--- config.mk ---
export PLATFORM = ihp-sg13g2
export DESIGN_NAME = pc_fetch_unit_flat
export DESIGN_NICKNAME = d
export VERILOG_FILES = /design/src/rtl/mips_pkg.sv /design/src/rtl/pc_fetch_unit_if.sv /design/src/rtl/next_pc_calc.sv /design/src/rtl/pc_fetch_unit.sv /design/src/flat_wrapper.sv
export SDC_FILE = /design/constraint.sdc
export NUM_CORES = 1
export LEC_CHECK = 0
export BUFFER_PORTS_ARGS = -buffer_cell sg13g2_buf_2
export CAP_MARGIN = 20
export CORE_MARGIN = 24
export CORE_UTILIZATION = 58
export DETAILED_ROUTE_END_ITERATION = 6
export HOLD_SLACK_MARGIN = 0.06
export PLACE_DENSITY = 0.82
export SLEW_MARGIN = 20
export SYNTH_ARGS = -nofsm -noshare
export SYNTH_HDL_FRONTEND = slang
export SYNTH_SLANG_ARGS = --single-unit
--- constraint.sdc ---
create_clock -name clk -period 3.1 [get_ports clk]
set_input_delay 0.465 -clock clk [delete_from_list [all_inputs] [get_ports clk]]
set_output_delay 0.465 -clock clk [all_outputs]
set_load 0.01 [all_outputs]
--- src/rtl/mips_pkg.sv ---
// mips_pkg: opcode constants, fetch-state encoding, default reset PC and branch-offset helper
package mips_pkg;
  localparam logic [5:0] OP_RTYPE = 6'b000000;
  localparam logic [5:0] OP_LW    = 6'b100011;
  localparam logic [5:0] OP_SW    = 6'b101011;
  localparam logic [5:0] OP_BEQ   = 6'b000100;
  localparam logic [5:0] OP_ADDI  = 6'b001000;
  localparam logic [5:0] OP_ANDI  = 6'b001100;
  localparam logic [5:0] OP_J     = 6'b000010;
  localparam logic [1:0] ST_IDLE  = 2'd0;
  localparam logic [1:0] ST_FETCH = 2'd1;
  localparam logic [1:0] ST_HOLD  = 2'd2;
  localparam logic [1:0] ST_ERR   = 2'd3;
  localparam logic [31:0] DEFAULT_RESET_PC = 32'h0000_0000;
  function automatic logic [31:0] sext_imm4(input logic [15:0] imm);
    return {{14{imm[15]}}, imm, 2'b00};
  endfunction
endpackage

--- src/rtl/pc_fetch_unit_if.sv ---
// pc_fetch_unit_if: instruction-memory, decode-stage and control signals of the fetch unit
interface pc_fetch_unit_if;
  logic        imem_req;
  logic [31:0] imem_addr;
  logic        imem_ack;
  logic [31:0] imem_rdata;
  logic [31:0] instr;
  logic        instr_valid;
  logic        instr_ready;
  logic        branch;
  logic        jump;
  logic        zero;
  logic [31:0] pc;
  logic        fetch_err;
  modport master (
    output imem_req, imem_addr, instr, instr_valid, pc, fetch_err,
    input  imem_ack, imem_rdata, instr_ready, branch, jump, zero
  );
  modport slave (
    input  imem_req, imem_addr, instr, instr_valid, pc, fetch_err,
    output imem_ack, imem_rdata, instr_ready, branch, jump, zero
  );
endinterface

--- src/rtl/next_pc_calc.sv ---
// next_pc_calc: next-PC select, jump over taken branch over pc+4, all modulo 2^32
module next_pc_calc
  import mips_pkg::*;
(
  input  logic [31:0] pc,
  input  logic [31:0] instr,
  input  logic        branch,
  input  logic        jump,
  input  logic        zero,
  output logic [31:0] npc
);
  logic [31:0] w_pc4;
  logic        w_unused_op;
  assign w_pc4 = pc + 32'd4;
  assign w_unused_op = ^instr[31:26];
  assign npc = jump ? {w_pc4[31:28], instr[25:0], 2'b00}
             : (branch && zero) ? w_pc4 + sext_imm4(instr[15:0])
             : w_pc4;
endmodule

--- src/rtl/pc_fetch_unit.sv ---
// pc_fetch_unit: one-outstanding fetch FSM holding instr/pc until accept; FETCH_TIMEOUT_EN adds ack timeout into sticky ERR
module pc_fetch_unit
  import mips_pkg::*;
#(
  parameter logic [31:0] RESET_PC = DEFAULT_RESET_PC,
  parameter logic [7:0]  TIMEOUT  = 8'd255
) (
  input logic             clk,
  input logic             rst_n,
  pc_fetch_unit_if.master bus
);
  logic [1:0]  r_state;
  logic [31:0] r_pc;
  logic [31:0] r_instr;
  logic [31:0] w_npc;
  logic        w_fetch;
  logic        w_accept;
  logic        w_timeout;
  assign w_fetch  = r_state == ST_FETCH;
  assign w_accept = r_state == ST_HOLD && bus.instr_ready;
`ifdef FETCH_TIMEOUT_EN
  logic [7:0] r_cnt;
  // counter is zero outside FETCH, so it is clear on every FETCH entry
  assign w_timeout = w_fetch && !bus.imem_ack && (r_cnt + 8'd1 == TIMEOUT);
  always_ff @(posedge clk or negedge rst_n)
    if (!rst_n)
      r_cnt <= '0;
    else
      r_cnt <= (w_fetch && !bus.imem_ack) ? r_cnt + 8'd1 : '0;
  assign bus.fetch_err = r_state == ST_ERR;
`else
  logic w_unused_timeout;
  assign w_unused_timeout = ^TIMEOUT;
  assign w_timeout = 1'b0;
  assign bus.fetch_err = 1'b0;
`endif
  always_ff @(posedge clk or negedge rst_n)
    if (!rst_n) begin
      r_state <= ST_IDLE;
      r_pc    <= RESET_PC;
      r_instr <= '0;
    end else if (r_state == ST_IDLE)
      r_state <= ST_FETCH;
    else if (w_fetch && bus.imem_ack) begin
      r_instr <= bus.imem_rdata;
      r_state <= ST_HOLD;
    end else if (w_timeout)
      r_state <= ST_ERR;
    else if (w_accept) begin
      r_pc    <= w_npc;
      r_state <= ST_FETCH;
    end
  next_pc_calc u_npc (
    .pc    (r_pc),
    .instr (r_instr),
    .branch(bus.branch),
    .jump  (bus.jump),
    .zero  (bus.zero),
    .npc   (w_npc)
  );
  assign bus.imem_req    = w_fetch;
  assign bus.imem_addr   = r_pc;
  assign bus.instr       = r_instr;
  assign bus.instr_valid = r_state == ST_HOLD;
  assign bus.pc          = r_pc;
endmodule

--- src/flat_wrapper.sv ---
// flat-port wrapper written by rule: the top's interface ports become plain ports
module pc_fetch_unit_flat import mips_pkg::*;
#(
  parameter logic [31:0] RESET_PC = DEFAULT_RESET_PC,
  parameter logic [7:0]  TIMEOUT  = 8'd255
)
  (clk, rst_n, bus_imem_req, bus_imem_addr, bus_instr, bus_instr_valid, bus_pc, bus_fetch_err, bus_imem_ack, bus_imem_rdata, bus_instr_ready, bus_branch, bus_jump, bus_zero);
  pc_fetch_unit_if bus_i ();
  input logic clk;
  input logic rst_n;
  output wire logic [$bits(bus_i.imem_req)-1:0] bus_imem_req;
  output wire logic [$bits(bus_i.imem_addr)-1:0] bus_imem_addr;
  output wire logic [$bits(bus_i.instr)-1:0] bus_instr;
  output wire logic [$bits(bus_i.instr_valid)-1:0] bus_instr_valid;
  output wire logic [$bits(bus_i.pc)-1:0] bus_pc;
  output wire logic [$bits(bus_i.fetch_err)-1:0] bus_fetch_err;
  input wire logic [$bits(bus_i.imem_ack)-1:0] bus_imem_ack;
  input wire logic [$bits(bus_i.imem_rdata)-1:0] bus_imem_rdata;
  input wire logic [$bits(bus_i.instr_ready)-1:0] bus_instr_ready;
  input wire logic [$bits(bus_i.branch)-1:0] bus_branch;
  input wire logic [$bits(bus_i.jump)-1:0] bus_jump;
  input wire logic [$bits(bus_i.zero)-1:0] bus_zero;
  assign bus_imem_req = bus_i.imem_req;
  assign bus_imem_addr = bus_i.imem_addr;
  assign bus_instr = bus_i.instr;
  assign bus_instr_valid = bus_i.instr_valid;
  assign bus_pc = bus_i.pc;
  assign bus_fetch_err = bus_i.fetch_err;
  assign bus_i.imem_ack = bus_imem_ack;
  assign bus_i.imem_rdata = bus_imem_rdata;
  assign bus_i.instr_ready = bus_instr_ready;
  assign bus_i.branch = bus_branch;
  assign bus_i.jump = bus_jump;
  assign bus_i.zero = bus_zero;
  pc_fetch_unit #(.RESET_PC(RESET_PC), .TIMEOUT(TIMEOUT)) u_core (.clk(clk), .rst_n(rst_n), .bus(bus_i));
endmodule
Yosys cells after proc, flatten, opt, wreduce, memory -nomap -nowiden --
Index checks and enable logic that the tools add are counted.
Storage, ports and cells: flip-flop bits (word level) 66, input bits 39, output and inout bits 99, logic and storage cells 21
Cells by class: add/sub/neg operators 2, eq/ne operators 2, mux-type cells 5, bitwise operators 2, reductions and logical operators 7
Operator list (count):
- $mux 32 | 2
- $add 32x3->32 const B | 1
- $add 32x32->32 | 1
- $mux 2 | 3
- $logic_and 1x1->1 | 3
- $reduce_and 3->1 | 1
- $reduce_bool 3->1 | 1
- $eq 2x1->1 const B | 1
- $eq 2x2->1 const B | 1
- $logic_not 2->1 | 1
- $not 1->1 | 2
- $reduce_and 2->1 | 1

Longest topological paths before layout --
word-level depth 5, gate-level depth with buffers 17, gate-level depth less buffers 11

By module --
Synthesis repeated with hierarchy kept, for this count alone.
Unflattened totals: cells, all modules 808, area total of the unflattened synthesis 11152.3 um2
Modules (own cells, without submodules):
- next_pc_calc | times used 1, cells each 627, area an instance 6257.1 um2, seq. area each 0.0 um2
- pc_fetch_unit | times used 1, cells each 181, area an instance 4895.2 um2, seq. area each 3233.3 um2

Worst setup path before layout --
No wires, ideal clock.
kind register to register, from register u_core.r_pc[9] (netlist: u_core.bus.imem_addr[9]), to register u_core.r_pc[28] (netlist: u_core.bus.imem_addr[28]), setup time 0.127 ns, arrival 2.091 ns, data required time 2.973 ns, slack 0.881 ns, cell stages (with the launch flop) 17, buffers on the path 5, clock period less this slack 2.219 ns, cell sequence dfrbpq_1 -> buf_16 -> nand4_1 -> buf_4 -> or3_1 -> buf_1 -> nor4_1 -> nor4_2 -> o21ai_1 -> a21o_1 -> buf_4 -> o21ai_1 -> buf_8 -> o21ai_1 -> a21oi_1 -> a221oi_1 -> nand3b_1
Between the ends: word-level cells in the longest chain between the ends 4
RTL lines:
- start, declared | RTL line pc_fetch_unit.sv:13 | logic [31:0] r_pc;
- start signal, assigned | RTL line pc_fetch_unit.sv:50 | r_pc <= w_npc;
- $add 32x3->32 * | RTL line next_pc_calc.sv:14 | assign w_pc4 = pc + 32'd4;
- $add 32x32->32 | RTL line next_pc_calc.sv:17 | : (branch && zero) ? w_pc4 + sext_imm4(instr[15:0])
- $mux 32 | RTL line next_pc_calc.sv:17
- $mux 32 * | RTL line next_pc_calc.sv:16 | assign npc = jump ? {w_pc4[31:28], instr[25:0], 2'b00}
Every way passes the cells marked *; elsewhere a longest branch is shown, timed or not. A chain may end at the register's enable or synchronous reset.

Worst setup path in the final report --
from register u_core.r_pc[10] (netlist: u_core.bus.imem_addr[10]), to register u_core.r_pc[19] (netlist: u_core.bus.imem_addr[19])
Between the ends: word-level cells in the longest chain between the ends 4
RTL lines (RTL line):
- $add 32x3->32 * | next_pc_calc.sv:14
- $add 32x32->32 | next_pc_calc.sv:17
- $mux 32 * | next_pc_calc.sv:17
- $mux 32 * | next_pc_calc.sv:16
Marked as above.

==> out/qor.txt <==
Outcome - finished, violations left
Failing checks - fanout limit
Metal4 wire len - 1.70 mm
Fin nets - 1001
PostCTS Resize Cnt - 0
Hold path depth - 2
Slowest stage delay, CP - 0.39 ns
Seq/Total Area, Yosys - 29.1%
WL Metal2 - 12.6 mm
Hpwl dp - 21.4 mm
WL final - 26.6 mm
Slew margin rel. - 81.8%
Initial Util - 60.0%
#FFs+latches synth - 64
DP Cell Count - 937
I/O pins - 138
Synth warnings - 1
Worst-Skew Late Latency - 0.33 ns
Crit-path cells - nand4_1, nor4_2, buf_1, a21oi_1, o21ai_1, nand3_1, a221oi_1, o21ai_1, buf_1, o21ai_1, a22oi_1, or4_1, nand4_1
Startpoint types - register
Final Core Density - 66.8%
MaxCap Viol Count - 0
Root Driver - buf_4
Max-fanout violation count - 1
Final min period - 2.69 ns
Final setup fails - 0
CTS buffer count - 17
Htree depth - 4
Chip height - 184 um
Netlist cell types - 36
Gr usage total - 10.3%
Full die area - 0.0340 mm^2
Internal - 3070 uW
Clk sinks - 64
Endpoint class of the critical path - register
Mean post-synth cell area - 12.9 um^2
Share of cells above drive strength 1 - 17.0%
Switching fraction of total power - 40.0%
Finished Layout Cells - 960
Sum of negative setup slack - 0 ns
TritonCTS clock tree - done
Hold WC Path Type - in -> reg
Slack of the critical path - 0.408 ns
Pwr Total - 5120 uW
Worst EP arrival - 2.89 ns
Worst Tran Pin Value - 0.456 ns
Dpl ws - 0.294 ns
GPL Wtd Cong - 0.551
R2R Path End - u_core.bus.imem_addr[19]
Clock Path Buffers - 2
Min-delay src - bus_imem_ack
# port buffers - 132
RSZ-0062 raised after global routing - false
Via count - 6609
Syn Std Cell Area - 0.0108 mm^2
Row count - 35
Peak VDD IR - 0.00484 V
Worst R2R Path Depth - 13
Layout area overhead - 11.4%
Die width - 184 um
Pwr dens - 427 mW/mm^2
Sw power - 2050 uW
Final period util - 86.8%
CP Class - reg -> reg
Routed vias/inst - 6.88
First-pass DRT Iterations - 5
Hold Path Sink - u_core.r_state[0]
Filler Cell Count - 919
Fin. max-slew vios - 0
CP required - 3.30 ns
Post-route DRC - 0
Routed wl Metal3 - 12.3 mm
Initial antenna violation count - 0
Reg-to-reg slack, setup - 0.41 ns
Max Fanout on Critical Path - 7
Tapcells - 0
Clock Power Share - 12.5%
Comb pwr share - 51.1%
Largest net degree at the start of global routing - 17
Routed Antenna Nets - 0
Clock skew - 0.00492 ns
Vias in the first global route - 6250
Avg WL per Cell - 27.7 um
Core area - 0.0180 mm^2
Worst r2r src - u_core.bus.imem_addr[10]
First-pass GRT wire length - 41.3 mm
Pleak - 0.441 uW
Post-Syn Instances - 834
GR Overflow Total - 0
Sequential power share - 36.4%
Final Hold Violating Endpoints - 0
# diodes - 0
Worst path slowest cell - nand4_1
Clock-pin slew on the worst setup and hold paths - 0.03 ns
1st-iter DRT viols - 564
Most used cell, CP - o21ai_1
FMAX - 371 MHz
==> critical path: cells and delay by family (launching register included) <==
kind | cells | cell delay (ns)
AO/OA/AOI/OAI | 6 | 0.87
buffers and inverters | 2 | 0.39
flip-flops | 1 | 0.25
AND/OR/NAND/NOR | 5 | 1.05
==> synth_stat cells, drive strengths merged <==
master	count	area (um^2)
buf	124	1100
o21ai	94	853
nand2	80	581
nor2	69	508
dfrbpq	64	3140
a21oi	50	470
mux2	49	889
nand3	35	318
inv	33	180
nor3	33	314
a221oi	26	377
nand4	23	250
nor4	22	294
a22oi	19	206
and2	18	163
xnor2	18	261
a21o	17	216
or2	12	109
nand2b	11	99.8
and3	7	88.9
nand3b	7	88.9
nor2b	7	63.5
or3	6	76.2
and4	4	58.1
or4	3	43.5
xor2	2	29.0
tielo	1	7.26
==> power by group through the flow <==
stage / Clock [uW] / Combinational (uW) / Sequential, uW
2_1_floorplan: 0 / 1930 / 1800
3_3_place_gp: 0 / 2440 / 1850
3_5_place_dp: 0 / 2540 / 1870
4_1_cts: 646 / 2550 / 1860
5_1_grt: 685 / 2870 / 1910
6_report: 640 / 2620 / 1870
==> sequential cells by signal (all words and copies together) (netlist names) <==
register              cells
u_core.bus.instr         32
u_core.bus.imem_addr     30
u_core.r_state            2
==> how the worst max path moves through the flow <==
stage / slack, ns / depth (start not counted) / endpoint / startpoint
global route: 0.19 / 13 / u_core.bus.imem_addr[28] / u_core.bus.imem_addr[9]
global placement: 0.45 / 12 / u_core.bus.imem_addr[24] / u_core.bus.imem_addr[10]
finish: 0.41 / 13 / u_core.bus.imem_addr[19] / u_core.bus.imem_addr[10]
CTS: 0.27 / 14 / u_core.bus.imem_addr[22] / u_core.bus.imem_addr[2]
floorplan: 0.88 / 16 / u_core.bus.imem_addr[28] / u_core.bus.imem_addr[9]
detailed placement: 0.29 / 14 / u_core.bus.imem_addr[22] / u_core.bus.imem_addr[2]
==> final cells by class <==
class | instances | area, um^2 | area share (%)
Inverter | 33 | 180 | 1.50
Sequential cell | 64 | 3140 | 26.1
Multi-Input combinational cell | 612 | 6360 | 53.0
Timing Repair Buffer | 229 | 1900 | 15.9
Clock buffer | 17 | 392 | 3.26
Tie cell | 5 | 36.3 | 0.302
==> logic make-up (layout without fill, tap and decap cells) <==
group / count (synthesis) / after routing / share of synthesized area (%)
AND/OR/NAND/NOR: 337 / 337 / 28.4
AO/OA/AOI/OAI: 206 / 206 / 19.7
buffers and inverters: 157 / 279 / 11.9
flip-flops: 64 / 64 / 29.1
multiplexers: 49 / 49 / 8.25
XOR/XNOR: 20 / 20 / 2.69
other: 1 / 5 / 0.0673
==> per-layer routing <==
metal,share of wire [%],GRT usage [%],vias to the layer above
Metal1,-,-,3199
Metal2,47,25.1,3041
Metal3,46,16.8,363
Metal4,6.4,0.399,6
Metal5,0.086,0,-
==> metrics by stage <==
| stage | hold slack (ns) | area (um^2) |
|---|---|---|
| 3_3_place_gp | 0.305 | 11600 |
| 4_1_cts | 0.271 | 12000 |
| 3_5_place_dp | 0.311 | 11600 |
| 6_report | 0.281 | 12000 |
| 5_1_grt | 0.254 | 12000 |
| 2_1_floorplan | 0.306 | 10800 |
==> layout by cell type (no fill, tap or decap) <==
cell,n
buf_4,1
xnor2_1,18
and3_1,6
xor2_1,2
mux2_1,49
a21oi_1,47
buf_1,96
nand3b_1,7
nor3_1,31
or3_1,6
and3_2,1
nand4_1,23
a221oi_1,26
nor4_2,5
inv_1,33
buf_2,133
a22oi_1,19
or2_1,12
buf_8,16
nor3_2,2
nor2_1,67
tielo,5
or4_1,3
nor2_2,2
dfrbpq_1,64
and2_1,18
nand2_1,80
nor2b_1,7
nor4_1,17
a21o_1,17
nand2b_1,11
o21ai_1,94
and4_1,4
a21oi_2,3
nand3_1,35
==> timing repair <==
item / CTS / global route
setup buffers: 0 / 6
endpoints found under the setup margin: 0 / 1
hold buffers: 0 / 0
No activity file was read; power rests on OpenSTA's default activity.
